==> config.mk <==
export PLATFORM = asap7
export DESIGN_NAME = mul_add_rebuilder
export DESIGN_NICKNAME = d
export VERILOG_FILES = /design/src/rtl/mul_add_rebuilder_pkg.sv /design/src/rtl/mul_add_rebuilder_controller.sv /design/src/rtl/mul_add_rebuilder.sv
export SDC_FILE = /design/constraint.sdc
export NUM_CORES = 1
export LEC_CHECK = 0
export BUFFER_PORTS_ARGS = -buffer_cell BUFx2_ASAP7_75t_R
export CELL_PAD_IN_SITES_DETAIL_PLACEMENT = 0
export CELL_PAD_IN_SITES_GLOBAL_PLACEMENT = 2
export CORE_ASPECT_RATIO = 0.6
export CORE_MARGIN = 2
export CORE_UTILIZATION = 39
export CORNER = TC
export CTS_BUF_LIST = BUFx8_ASAP7_75t_R
export CTS_CLUSTER_SIZE = 20
export DETAILED_ROUTE_END_ITERATION = 10
export PLACE_DENSITY_LB_ADDON = 0.1
export SETUP_SLACK_MARGIN = 30.0
export SYNTH_ARGS = -nofsm -noshare
export SYNTH_HDL_FRONTEND = slang
export SYNTH_SLANG_ARGS = --single-unit
==> constraint.sdc <==
# times in ps, capacitances in fF
create_clock -name clk -period 400 [get_ports clk]
set_input_delay 100 -clock clk [delete_from_list [all_inputs] [get_ports clk]]
set_output_delay 100 -clock clk [all_outputs]
set_load 1 [all_outputs]
==> src/rtl/mul_add_rebuilder_pkg.sv <==
// mul_add_pkg: shared FSM encoding and default widths for the
// multiply-add rebuilder (aq = quotient * div + remainder).
package mul_add_pkg;

   localparam int MUL_N  = 6;
   localparam int MUL_W2 = 2 * MUL_N;
   localparam int CNT_W  = $clog2(MUL_N + 1);

   typedef enum logic [1:0] {
      IDLE   = 2'd0,
      STEP   = 2'd1,
      ADDREM = 2'd2,
      DONE   = 2'd3
   } state_t;

endpackage

==> src/rtl/mul_add_rebuilder_controller.sv <==
// mul_add_controller: sequencing FSM and iteration counter for the
// multiply-add rebuilder. Issues the datapath strobes (ld, step_en,
// addrem_en) and the handshake outputs (ready pulse, busy level).
module mul_add_controller
   import mul_add_pkg::*;
#(
   parameter int N  = MUL_N,
   parameter int CW = CNT_W
) (
   input  logic clk,
   input  logic rst,
   input  logic i_start,
   output logic o_ld,
   output logic o_step_en,
   output logic o_addrem_en,
   output logic o_ready,
   output logic o_busy
);

   state_t          r_state;
   logic [CW-1:0]   r_cnt;
   logic            r_ready;
   logic            r_busy;

   // Strobes are pure decodes of the registered state; ld is the accept
   // strobe and must act on the same edge that leaves IDLE.
   assign o_ld        = (r_state == IDLE) && i_start;
   assign o_step_en   = (r_state == STEP);
   assign o_addrem_en = (r_state == ADDREM);
   assign o_ready     = r_ready;
   assign o_busy      = r_busy;

   // FSM, counter and registered handshake outputs
   always_ff @(posedge clk) begin
      if (rst) begin
         r_state <= IDLE;
         r_cnt   <= '0;
         r_ready <= 1'b0;
         r_busy  <= 1'b0;
      end else begin
         r_ready <= 1'b0;
         case (r_state)
            IDLE: begin
               if (i_start) begin
                  r_state <= STEP;
                  r_cnt   <= CW'(N);
                  r_busy  <= 1'b1;
               end
            end
            STEP: begin
               // cnt==1 means this edge performs the last of N shift steps
               r_cnt <= r_cnt - 1'b1;
               if (r_cnt == CW'(1))
                  r_state <= ADDREM;
            end
            ADDREM: begin
               r_state <= DONE;
               r_ready <= 1'b1;
            end
            DONE: begin
               r_state <= IDLE;
               r_busy  <= 1'b0;
            end
            default: r_state <= IDLE;
         endcase
      end
   end

endmodule

==> src/rtl/mul_add_rebuilder.sv <==
// mul_add_rebuilder: sequential shift-and-add unit rebuilding a dividend,
// aq = quotient * div + remainder, one multiplier bit per clock, then a
// final remainder add. Optional remainder range check enabled by the
// macro MUL_ADD_REM_CHECK_EN (rem_err = remainder >= div).
module mul_add_rebuilder
   import mul_add_pkg::*;
#(
   parameter int N = MUL_N
) (
   input  logic           clk,
   input  logic           rst,
   input  logic           start,
   input  logic [N-1:0]   quotient,
   input  logic [N-1:0]   div,
   input  logic [N-1:0]   remainder,
   output logic [2*N-1:0] aq,
   output logic           ready,
   output logic           busy,
   output logic           rem_err
);

   localparam int CW = $clog2(N + 1);

   logic             w_ld;
   logic             w_step_en;
   logic             w_addrem_en;
   logic [N:0]       w_upper;
   logic [2*N-1:0]   w_sum;

   // ACC is 2N+1 bits: upper N+1 bits accumulate partial products with
   // the carry kept, lower N bits hold the not-yet-consumed multiplier.
   logic [2*N:0]     r_acc;
   logic [N-1:0]     r_m;
   logic [N-1:0]     r_r;
   logic [2*N-1:0]   r_aq;

   mul_add_controller #(
      .N  (N),
      .CW (CW)
   ) u_ctrl (
      .clk         (clk),
      .rst         (rst),
      .i_start     (start),
      .o_ld        (w_ld),
      .o_step_en   (w_step_en),
      .o_addrem_en (w_addrem_en),
      .o_ready     (ready),
      .o_busy      (busy)
   );

   // Conditional add of the multiplicand and the final remainder add
   always_comb begin
      w_upper = r_acc[2*N:N];
      if (r_acc[0])
         w_upper = r_acc[2*N:N] + {1'b0, r_m};
      w_sum = r_acc[2*N-1:0] + {{N{1'b0}}, r_r};
   end

   // Datapath registers: capture on accept, shift per step, load result
   always_ff @(posedge clk) begin
      if (rst) begin
         r_acc <= '0;
         r_m   <= '0;
         r_r   <= '0;
         r_aq  <= '0;
      end else begin
         if (w_ld) begin
            r_acc <= {{(N+1){1'b0}}, quotient};
            r_m   <= div;
            r_r   <= remainder;
         end else if (w_step_en) begin
            r_acc <= {1'b0, w_upper, r_acc[N-1:1]};
         end
         // Product plus remainder cannot exceed 2N bits, so no carry out
         if (w_addrem_en)
            r_aq <= w_sum;
      end
   end

   assign aq = r_aq;

`ifdef MUL_ADD_REM_CHECK_EN
   logic r_rem_err;

   // Remainder range flag: valid with ready, held until the next accept
   always_ff @(posedge clk) begin
      if (rst)
         r_rem_err <= 1'b0;
      else if (w_ld)
         r_rem_err <= 1'b0;
      else if (w_addrem_en)
         r_rem_err <= (r_r >= r_m);
   end

   assign rem_err = r_rem_err;
`else
   assign rem_err = 1'b0;
`endif

endmodule

# After elaboration in Yosys (flattened, before gate mapping)
# Index checks and enable logic that the tools add are counted.
word_totals:
  ff_bits: 43
  inputBits: 21
  out_inout_bits: 15
  elab_cells: 38
classes:
  n_addsub: 3
  eq_ne: 6
  n_mux: 11
  reduce_logical: 9
ops:
  columns: ["op", "count"]
  rows:
  - ["12-bit by 6-bit adder with 12-bit output", 1]
  - ["6-bit two-way mux", 2]
  - ["2-bit one-hot mux with 4 select lines", 1]
  - ["6-bit by 6-bit adder with 7-bit output", 1]
  - ["7-bit two-way mux", 1]
  - ["3-bit one-hot mux with 2 select lines", 1]
  - ["2-bit AND reduction", 3]
  - ["2-bit nonzero test", 3]
  - ["2-bit == test, second input constant", 2]
  - ["2-bit two-way mux", 2]
  - ["2-bit inequality test, second input constant", 2]
  - ["3-bit by 1-bit == test with 1-bit output, second input constant", 1]
  - ["3-bit two-way mux", 1]
  - ["3-bit by 1-bit subtractor with 3-bit output, second input constant", 1]
  - ["2-bit by 1-bit == test with 1-bit output, second input constant", 1]
  - ["2-bit zero test", 1]
  - ["1-bit two-way mux", 2]
  - ["1-bit one-hot mux with 2 select lines", 1]
  - ["2-bit OR reduction", 1]
  - ["1-bit logical AND", 1]

# Logic depth before layout (Yosys ltp)
# Gate-level depths: netlist of run 1.
logic_depth:
  ltp_word: 4
  depth_mapped: 9
  ltp_nobuf: 8

# By module
# Synthesis of run 1 repeated with hierarchy kept, for this count alone.
hier_totals:
  cells_unflattened: 282
  hier_area_um2: 35.808
by_module_without_submodules:
  columns: ["module", "n_inst", "cells_each", "area_per_inst_um2", "seq_area_each_um2"]
  rows:
  - ["mul_add_rebuilder", 1, 244, 31.099, 10.498]
  - ["mul_add_controller", 1, 38, 4.709, 2.041]

# Least setup slack after synthesis of run 1
# OpenSTA, ideal clock, no wires.
synth_timing:
  kind: "register to register"
  startpoint: "register r_acc[0]"
  endpoint: "register r_aq[10] (netlist: aq[10])"
  setup_ps: 20.8
  arrival_time_ps: 330.3
  required_ps: 379.2
  path_slack_ps: 48.9
  path_stages_with_launch: 10
  path_buffers: 1
  synth_period_minus_slack_ps: 351.1
  path_cell_list: "DFFHQNx1 BUFx2 NOR2x1 FAx1 MAJx2 OA221x2 OR3x1 OR5x1 XNOR2x1 AOI21x1"
synth_between:
  elab_chain_cells: 1
synth_lines:
  columns: ["item", "line", "text"]
  rows:
  - ["start: declaration", "mul_add_rebuilder.sv:32", "logic [2*N:0] r_acc;"]
  - ["start signal: assignment", "mul_add_rebuilder.sv:68", "r_acc <= {{(N+1){1'b0}}, quotient};"]
  - ["start signal: assignment", "mul_add_rebuilder.sv:72", "r_acc <= {1'b0, w_upper, r_acc[N-1:1]};"]
  - ["12-bit by 6-bit adder with 12-bit output", "mul_add_rebuilder.sv:56", "w_sum = r_acc[2*N-1:0] + {{N{1'b0}}, r_r};"]
  - ["end signal: assignment", "mul_add_rebuilder.sv:76", "r_aq <= w_sum;"]
  - ["end: declaration", "mul_add_rebuilder.sv:35", "logic [2*N-1:0] r_aq;"]
# No other way between the ends.
# A chain may end at the register's enable or synchronous reset.

# Worst setup path in the final report of run 1
layout_timing:
  startpoint: "register r_r[0]"
  endpoint: "register r_aq[10] (netlist: aq[10])"
layout_between:
  elab_chain_cells: 1
layout_lines:
  columns: ["item", "line", "text"]
  rows:
  - ["start: declaration", "mul_add_rebuilder.sv:34", "logic [N-1:0] r_r;"]
  - ["start signal: assignment", "mul_add_rebuilder.sv:70", "r_r <= remainder;"]
  - ["12-bit by 6-bit adder with 12-bit output", "mul_add_rebuilder.sv:56", null]
# No other way between the ends.

==> results of run 1 <==
## where the power goes
part | internal [W] | switching, W | total, W
clock network | 0.0000598 | 0.0000440 | 0.000104
registers | 0.000139 | 0.0000122 | 0.000151
logic | 0.0000358 | 0.0000305 | 0.0000664
total | 0.000234 | 0.0000868 | 0.000321
## per-layer routing
metal  global-route usage  part of all wire  wire (um)  up-vias
M1                      -                 -          -     1010
M2                  0.138              0.50        395     1347
M3                 0.0741              0.37        293      124
M4                 0.0262              0.10         82       21
M5                 0.0121             0.018         14        0
M6                      0                 0          0        0
M7                      0                 0          0        -
## synth_stat cells
cell type,number,area (sq um)
OA21x2,17,1.74
BUFx3,2,0.175
BUFx2,17,1.24
OR5x1,2,0.233
OA221x2,1,0.233
OA211x2,20,2.33
DFFHQNx1,43,12.5
OA222x2,1,0.175
TIELOx1,1,0.0437
AO211x2,1,0.233
FAx1,2,0.408
AND2x2,12,1.05
NOR2x1,7,0.612
OAI22x1,1,0.146
AOI211x1,2,0.350
MAJx2,4,0.525
AND3x1,12,1.05
AND4x1,2,0.204
NOR3x1,1,0.160
OA22x2,1,0.146
AO32x1,8,0.933
NAND2x1,21,1.84
OAI21x1,3,0.350
AND5x1,1,0.117
XNOR2x1,3,0.525
BUFx12f,1,0.262
OR3x1,12,1.05
XNOR2x2,11,1.76
OR4x1,3,0.306
INVx1,33,1.44
AO221x1,1,0.146
AOI21x1,8,0.933
OR4x2,1,0.117
AO22x1,1,0.131
XOR2x2,8,1.28
OR2x2,3,0.262
OR2x4,1,0.117
BUFx8,1,0.175
AO31x2,1,0.233
AO21x1,12,1.05
## worst min-delay path by stage
stage	from	end	slack (ps)	depth (start not counted)
2_1_floorplan	aq[9]$_SDFFE_PP0P_	aq[9]$_SDFFE_PP0P_	62	2
3_3_place_gp	aq[9]$_SDFFE_PP0P_	aq[9]$_SDFFE_PP0P_	66	2
3_5_place_dp	aq[9]$_SDFFE_PP0P_	aq[9]$_SDFFE_PP0P_	65	2
4_1_cts	aq[9]$_SDFFE_PP0P_	aq[9]$_SDFFE_PP0P_	66	2
5_1_grt	aq[9]$_SDFFE_PP0P_	aq[9]$_SDFFE_PP0P_	69	2
6_report	aq[9]$_SDFFE_PP0P_	aq[9]$_SDFFE_PP0P_	66	2
## worst min-delay path: stages, from the launching register on
cell      delay (ps)
DFFHQNx1          52
OR3x1             19
NAND2x1            9
## metrics by stage
stage | total power, W | utilization | hold slack, ps | instance area (sq um)
floorplan | 0.000213 | - | 62.1 | 36.6
global placement | 0.000222 | 0.435 | 65.9 | 39.4
detailed placement | 0.000222 | 0.435 | 65.2 | 39.4
CTS | 0.000323 | 0.449 | 65.9 | 40.6
global route | 0.000331 | 0.449 | 68.8 | 40.6
finish | 0.000321 | 0.449 | 65.6 | 40.6
## sequential cells by signal (all words and copies together), names as in the netlist
signal,count
aq,12
r_acc,12
r_m,6
r_r,6
u_ctrl.o_busy,1
u_ctrl.o_ready,1
u_ctrl.r_cnt,3
u_ctrl.r_state,2
## area by class of cell
class | count | area (sq um)
clock inverter | 1 | 0.0437
multi-input combinational | 184 | 20.7
sequential | 43 | 12.5
fill | 480 | 49.9
timing repair buffer | 40 | 3.00
tap | 54 | 1.57
tie | 1 | 0.0437
clock buffer | 7 | 1.22
inverter | 33 | 1.44
## kinds of logic (layout without fill, tap and decap cells)
| logic type | count (synthesis) | after routing | synth area share |
|---|---|---|---|
| buffers and inverters | 54 | 81 | 0.0900 |
| AO/OA/AOI/OAI | 78 | 78 | 0.249 |
| flip-flops | 43 | 43 | 0.342 |
| AND/OR/NAND/NOR | 78 | 78 | 0.194 |
| other | 1 | 1 | 0.00119 |
| XOR/XNOR | 22 | 22 | 0.0975 |
| adder cells (fa/ha/maj) | 6 | 6 | 0.0255 |
==> impl_metrics.csv, run 1 <==
group,metric,value,unit
yosys,synth_fp_nets,305,
cells_and_area,drive_gt1_frac,0.417,
worst_setup_path,path_delay_family,"simple AND/OR/NAND/NOR gates",
timing,min_period_over_period,0.819,
cells_and_area,final_common_cell,"DFFHQNx1",
worst_setup_path,cp_data_arrival_time,365,ps
die,core_area,90.5,sq um
worst_setup_path,r2r_cells,8,
worst_setup_path,critPathRequiredTime,437,ps
worst_setup_path,cp-end-kind,"flop",
timing,setup_viol,0,
worst_setup_path,path_buf_inv,0,
timing,fmax,3050,MHz
grt,grt_pass1_vias,2175,
clocking,clk_latency,49,ps
clocking,cts_buffer_depth,2,
yosys,yosys_register_bits,43,
timing,tightest_slew,120,ps
worst_setup_path,reg2reg_setup_slack,73,ps
yosys,ys_types,40,
worst_setup_path,reg2reg_to,"aq[10]$_SDFFE_PP0P_",
placed_design,dp.cells,355,
yosys,synth-seq-area-share,0.342,
timing,hold_viol_final,0,
placed_design,dp_slack,67.4,ps
worst_setup_path,crit_chain,"NOR2x1 -> FAx1 -> MAJx2 -> OA221x2 -> OR3x1 -> OR5x1 -> XNOR2x1 -> AOI21x1",
hold_path,holdCritPathClass,"reg2reg",
clocking,clkTransAtPathRegs,17,ps
route,first_iter_violations,93,
yosys,netlist_instances,282,
clocking,cts_buffers,5,
timing,rsz0062_at_grt,"no",
yosys,yosys_warnings,1,
placed_design,dp_hpwl,588,um
grt,grt_pass1_wl,1.20,mm
power,leakagePower,36.4,nW
worst_setup_path,setup.worst_path.start,"r_r[0]$_SDFFE_PP0P_",
cells_and_area,layout.cells.non_filler,363,
worst_setup_path,crit_end,"aq[10]$_SDFFE_PP0P_",
route,drtAntennaViolNets,0,
cells_and_area,most-common-layout-cells,"43 x DFFHQNx1, 34 x INVx1, 34 x BUFx2",
timing,period_needed,327,ps
route,first_pass_iters,3,
timing,layout_setup_ws,72.5,ps
die,initial_core_util,0.405,
cells_and_area,antenna_cells,0,
power,vdd_ir_drop_max,1.80,mV
grt,overflow,0,
worst_setup_path,worst_path_max_delay_cell,"DFFHQNx1",
timing,fin_setup_tns,0,ps
timing,finalClockSkew,2.24,ps
die,die_w,16.5,um
grt,grt.total_usage,0.0506,
placed_design,portBuffers,34,
cells_and_area,final_nets,331,
clocking,ctsRootBufferMaster,"BUFx8",
die,rows,27,
worst_setup_path,path_depth,8,
worst_setup_path,critical-path-max-stage-delay,68,ps
worst_setup_path,start_kind,"flop",
worst_setup_path,worstSetupPathType,"reg2reg",
clocking,htree_levels,2,
cells_and_area,area_growth,10.9,%
clocking,cts.sinks,43,
yosys,synth.cell_area,36.6,sq um
route,via_count,2502,
run_status,status,"finished clean",
clocking,hold_buffers,0,
route,drc,0,
job,cap_violations,0,
die,ios,36,
route,drt_wl_total,786,um
worst_setup_path,cp_max_fo,4,
timing,slew_viol_final,0,
die,dieArea,190,sq um
route,routedWlPerCell,2.17,um
power,power_per_cell_area,7910,nW/um^2
timing,slew-limit-headroom,0.627,
clocking,post_cts_resized,0,
route,avgViaCountPerCell,6.89,
grt,grt_start_max_net_pins,29,
die,dieHeight,11.5,um
clocking,post_cts.repair.setup_buffers,0,
yosys,syn_area_per_cell,0.130,sq um
worst_setup_path,reg2reg_from,"r_r[0]$_SDFFE_PP0P_",
clocking,cts_tree,"built",
placed_design,gp_congestion,0.559,
(Power assumes the default switching activity.)
==> run 2, diff against run 1 <==
CORE_UTILIZATION = 35   (was 39)
clock period = 275 ps   (was 400 ps; I/O delays follow)
==> run 2 against run 1 <==
- the flow now finishes with violations (setup timing)
- sequential power grew 43%
- critical endpoint unchanged
- sequential share of layout area shrank 2.6 points
- first-iteration DRC count grew 7.5%
- clock skew grew 0.052 ps
- largest power group unchanged
- routed wire length grew 6.6%
- register-to-register slack lost 96 ps
- non-clock buffer count grew 37
- die area grew 8.0%
- sequential cell count is the same
- clock power grew 44%
- worst hold slack lost 21 ps
- design area grew 9.3%
==> impl_metrics.csv, run 2 (synthesis gave the netlist of run 1 again) <==
group,metric,value,unit
clocking,cts_buffers,5,
cells_and_area,drive_gt1_frac,0.497,
run_status,violations,"setup timing",
job,cap_violations,0,
placed_design,portBuffers,34,
die,dieHeight,11.9,um
route,first_iter_violations,100,
cells_and_area,antenna_cells,0,
grt,grt.total_usage,0.0507,
cells_and_area,finish.instance_area,44.4,sq um
cells_and_area,layout.cells.non_filler,402,
worst_setup_path,cp_data_arrival_time,336,ps
clocking,htree_levels,2,
grt,use_m4,0.0251,
route,avgViaCountPerCell,6.67,
route,drc,0,
timing,min_period_over_period,1.09,
route,drtAntennaViolNets,0,
timing,tightest_slew,88.3,ps
placed_design,dp_hpwl,655,um
timing,layout_setup_ws,-23.6,ps
die,rows,28,
hold_path,holdCritPathClass,"in2reg",
cells_and_area,post-route-util,0.447,
worst_setup_path,cp_max_fo,2,
grt,grt_use_m2,0.136,
worst_setup_path,critPathRequiredTime,312,ps
die,die_w,17.2,um
cells_and_area,most-common-layout-cells,"42 x DFFHQNx1, 39 x BUFx3, 34 x BUFx2",
clocking,cts_tree,"built",
route,routedWlPerCell,2.08,um
clocking,clk_latency,49,ps
die,core_area,99.2,sq um
clocking,cts.sinks,43,
grt,grt_use_m3,0.0767,
placed_design,dp.cells,385,
worst_setup_path,cp-end-kind,"flop",
power,power_per_cell_area,11000,nW/um^2
placed_design,post_dp_cell_area,42.1,sq um
clocking,ctsRootBufferMaster,"BUFx8",
grt,grt_pass1_wl,1.30,mm
timing,slew-limit-headroom,0.724,
placed_design,gp_congestion,0.568,
timing,slew_viol_final,0,
timing,fin_hold_ws,44.1,ps
die,dieArea,205,sq um
timing,fmax,3350,MHz
route,via_count,2680,
grt,overflow,0,
clocking,clkTransAtPathRegs,17,ps
cells_and_area,final_common_cell,"DFFHQNx1",
cells_and_area,area_growth,21.2,%
timing,finalClockSkew,2.29,ps
die,ios,36,
worst_setup_path,worstSetupPathType,"reg2reg",
placed_design,dp_slack,-34.4,ps
route,drt_wl_total,838,um
grt,grt_pass1_vias,2422,
power,vdd_ir_drop_max,3.48,mV
timing,hold_viol_final,0,
route,first_pass_iters,4,
worst_setup_path,start_kind,"flop",
die,initial_core_util,0.369,
timing,setup_viol,6,
clocking,hold_buffers,0,
timing,rsz0062_at_grt,"yes",
timing,period_needed,299,ps
cells_and_area,final_nets,368,
power,leakagePower,43.2,nW
grt,top_usage_layer,"M2",
grt,grt_start_max_net_pins,29,
run_status,status,"finished with violations",
clocking,cts_buffer_depth,2,
==> run 2: cell types whose count changed in the layout (fill, tap and decap cells not counted), sizes merged <==
cell / change
BUF: +37
==> run 2: final cells by class <==
type / count / area [sq um]
clock buffer: 7 / 1.22
inverter: 33 / 1.49
fill: 514 / 54.8
multi-input combinational: 184 / 20.9
tap: 56 / 1.63
clock inverter: 1 / 0.0437
tie: 1 / 0.0437
timing repair buffer: 77 / 6.47
sequential: 43 / 12.6
==> run 2: through the flow <==
stage                     TNS (ps)  total power, W
after global routing          -122        0.000501
after floorplan              -85.2        0.000311
after global placement        -111        0.000339
after CTS                    -78.8        0.000488
final                        -77.1        0.000487
after detailed placement      -130        0.000338
==> run 2: final timing paths <==
path,from,end,slack [ps],cells after the start
setup / recovery,r_r[0]$_SDFFE_PP0P_,aq[10]$_SDFFE_PP0P_,-24,8
setup reg to reg,r_r[0]$_SDFFE_PP0P_,aq[10]$_SDFFE_PP0P_,-24,8
hold reg to reg,aq[5]$_SDFFE_PP0P_,aq[5]$_SDFFE_PP0P_,67,2
hold / removal,rst,u_ctrl.r_state[1]$_SDFFE_PP0P_,44,2
==> run 2: routing by layer <==
layer / vias to the layer above / routed length, um
M4: 18 / 87
M3: 120 / 314
M7: - / 0
M6: 0 / 0
M2: 1455 / 426
M1: 1087 / -
M5: 0 / 9
==> run 2: repair_timing <==
item | in CTS | in global routing
endpoints found under the setup margin | 14 | 16
gates cloned | 0 | 0
hold endpoints to repair | 0 | 0
setup buffers | 6 | 3
gates resized for setup | 3 | 4
pin swaps | 13 | 10
==> run 2: power breakdown <==
part | total (W) | internal (W) | leakage, nW | switching (W)
clock network | 0.000150 | 0.0000869 | 1.70 | 0.0000634
logic | 0.000121 | 0.0000675 | 31.9 | 0.0000536
registers | 0.000216 | 0.000202 | 9.64 | 0.0000138
==> run 2: worst max-delay path: stages, from the launching register on <==
cell      delay (ps)
DFFHQNx1          63
NOR2x2            18
FAx1              25
MAJx2             36
OA221x2           33
OR3x1             30
OR5x1             44
XNOR2x1           25
AOI21x1           13
==> run 3, diff against run 2 <==
SYNTH_HIERARCHICAL = 1   (was default)
SYNTH_MINIMUM_KEEP_SIZE = 0   (was default)
==> run 3 against run 2 <==
- the run still ends with setup timing unresolved
- combinational power about the same
- power down 2.3%
- sequential cell count unchanged
- global-route usage down 0.16 points
- largest cell class unchanged
- critical path depth down 1
- largest power group unchanged
- final cell count up 2.5%
==> impl_metrics.csv, run 3 <==
group,metric,value,unit
run_status,status,"finished with violations",
run_status,violations,"setup timing",
yosys,yosys_register_bits,43,
yosys,ys_types,35,
timing,hold_viol_final,0,
power,vdd_ir_drop_max,3.05,mV
route,m3_length,297,um
route,drtAntennaViolNets,0,
power,leakagePower,44.3,nW
timing,finalClockSkew,3.22,ps
cells_and_area,drive_gt1_frac,0.520,
timing,period_needed,283,ps
clocking,cts_buffers,5,
timing,layout_setup_ws,-7.75,ps
timing,fmax,3540,MHz
timing,slew_viol_final,0,
die,initial_core_util,0.365,
grt,overflow,0,
job,cap_violations,0,
cells_and_area,seqCellArea,12.6,sq um
die,core_area,98.0,sq um
yosys,synth_common_cells,"43 x DFFHQNx1, 35 x INVx1, 29 x OA211x2, 25 x NAND2x1, 17 x AO21x1",
route,routedWlPerCell,1.99,um
yosys,yosysTopAreaCell,"DFFHQNx1",
yosys,netlist_instances,282,
cells_and_area,multiInputGateArea,20.4,sq um
yosys,async_flop_share,0,
yosys,synth-seq-area-share,0.350,
worst_setup_path,worst_path_max_delay_cell,"DFFHQNx1",
die,die_w,17.1,um
worst_setup_path,cp_max_fo,6,
worst_setup_path,path_common_cell,"MAJx2",
timing,min_period_over_period,1.03,
route,m2_length,430,um
cells_and_area,area_growth,24.7,%
yosys,synth_fp_nets,305,
timing,setup_viol,2,
route,drt_wl_total,819,um
cells_and_area,post-route-util,0.456,
route,first_pass_iters,3,
route,avgViaCountPerCell,6.66,
cells_and_area,n_fill_cell,518,
timing,rsz0062_at_grt,"yes",
route,drc,0,
worst_setup_path,start_kind,"flop",
route,first_iter_violations,50,
worst_setup_path,worstSetupPathType,"reg2reg",
clocking,clk_latency,50,ps
clocking,cts_tree,"built",
timing,tightest_slew,64.9,ps
yosys,syn_area_per_cell,0.127,sq um
yosys,yosys_warnings,33,
cells_and_area,layout.cells.non_filler,412,
die,rows,28,
yosys,synth_ff_type,"DFFHQNx1",
cells_and_area,antenna_cells,0,
grt,grt_pass1_vias,2344,
power,power_per_cell_area,10700,nW/um^2
route,via_count,2743,
cells_and_area,final_nets,378,
clocking,htree_levels,2,
clocking,clkTransAtPathRegs,19,ps
grt,grt_start_max_net_pins,27,
cells_and_area,most-common-layout-cells,"42 x DFFHQNx1, 42 x BUFx3, 34 x BUFx2",
placed_design,dp_hpwl,639,um
clocking,cts.sinks,43,
worst_setup_path,critPathRequiredTime,319,ps
die,dieHeight,11.8,um
worst_setup_path,critical-path-max-stage-delay,62,ps
die,dieArea,202,sq um
hold_path,holdCritPathClass,"in2reg",
timing,slew-limit-headroom,0.797,
die,ios,36,
route,dr_wl_m4,77,um
yosys,synth_most_common_cell,"DFFHQNx1",
placed_design,dp.cells,390,
placed_design,gp_congestion,0.547,
yosys,netlist_top_cells_area,"DFFHQNx1 35%, OA211x2 9.4%, NAND2x1 6.1%",
yosys,synth_top_area_frac,0.350,
placed_design,portBuffers,34,
yosys,synth.cell_area,35.8,sq um
worst_setup_path,crit_chain,"NOR2x2 -> FAx1 -> MAJx2 -> MAJx2 -> OA31x2 -> OR5x1 -> AO32x1",
grt,grt_pass1_wl,1.23,mm
grt,grt.total_usage,0.0491,
worst_setup_path,cp_data_arrival_time,327,ps
worst_setup_path,cp-end-kind,"flop",
clocking,ctsRootBufferMaster,"BUFx8",
clocking,cts_buffer_depth,2,
## run 3: final cells by class
type	count	area share
Clock inverter	2	0.00294
Timing Repair Buffer	83	0.160
Multi-Input combinational cell	185	0.457
Sequential cell	43	0.281
Tie cell	1	0.000979
Clock buffer	6	0.0235
Tap cell	56	0.0366
Inverter	36	0.0382
## run 3: through the flow
| step | TNS (ps) | total power, W | instance area (sq um) | hold slack (ps) | worst slack (ps) |
|---|---|---|---|---|---|
| global route | -53.4 | 0.000489 | 44.7 | 47.3 | -14.1 |
| detailed placement | -38.4 | 0.000331 | 41.9 | 65.9 | -8.59 |
| CTS | -10.7 | 0.000475 | 44.2 | 49.4 | -7.21 |
| global placement | -24.1 | 0.000332 | 41.9 | 66.7 | -6.49 |
| floorplan | -167 | 0.000306 | 36.3 | 64.4 | -36.6 |
| finish | -11.7 | 0.000476 | 44.7 | 48.8 | -7.75 |
## run 3: final timing paths
kind / from / endpoint / slack (ps) / cells after the start
max: r_acc[0]$_SDFFE_PP0P_ / aq[11]$_SDFFE_PP0P_ / -8 / 7
min: div[1] / r_m[1]$_SDFFE_PP0P_ / 49 / 2
max reg2reg: r_acc[0]$_SDFFE_PP0P_ / aq[11]$_SDFFE_PP0P_ / -8 / 7
min reg2reg: aq[11]$_SDFFE_PP0P_ / aq[11]$_SDFFE_PP0P_ / 66 / 2
## run 3: layer usage
metal,part of all wire,global-route usage,up-vias
M7,0,0,-
M6,0,0,0
M5,0.017,0.0114,0
M4,0.094,0.0218,14
M3,0.36,0.0723,120
M2,0.53,0.136,1501
M1,-,-,1108
## run 3: worst max-delay path, delay by kind of cell (launching register included)
| family | cells | cell delay (ps) |
|---|---|---|
| AO/OA/AOI/OAI | 2 | 63 |
| adder cells (fa/ha/maj) | 3 | 90 |
| flip-flops | 1 | 62 |
| AND/OR/NAND/NOR | 2 | 62 |
## run 3: repair_timing
action                                  4_1_cts  5_1_grt
hold buffers                                  0        0
setup buffers                                10        4
resized for setup                             5        3
endpoints found under the setup margin       15       16
pin swaps                                    15       12
## run 3: cells by family (layout without fill, tap and decap cells)
kind of cell | Yosys count | after routing | synth area share
and+or+nand+nor | 83 | 83 | 0.209
AOI/OAI and AO/OA | 76 | 76 | 0.242
buffers and inverters | 53 | 127 | 0.0843
DFF | 43 | 43 | 0.350
xor gates and xnor gates | 17 | 17 | 0.0765
adders and majority gates | 9 | 9 | 0.0371
other | 1 | 1 | 0.00122
## run 3: where the power goes
group	switching (W)	internal, W	leakage, nW
combinational	0.0000532	0.0000691	33.1
sequential	0.0000115	0.000200	9.65
clock	0.0000656	0.0000765	1.56
total	0.000130	0.000346	44.3
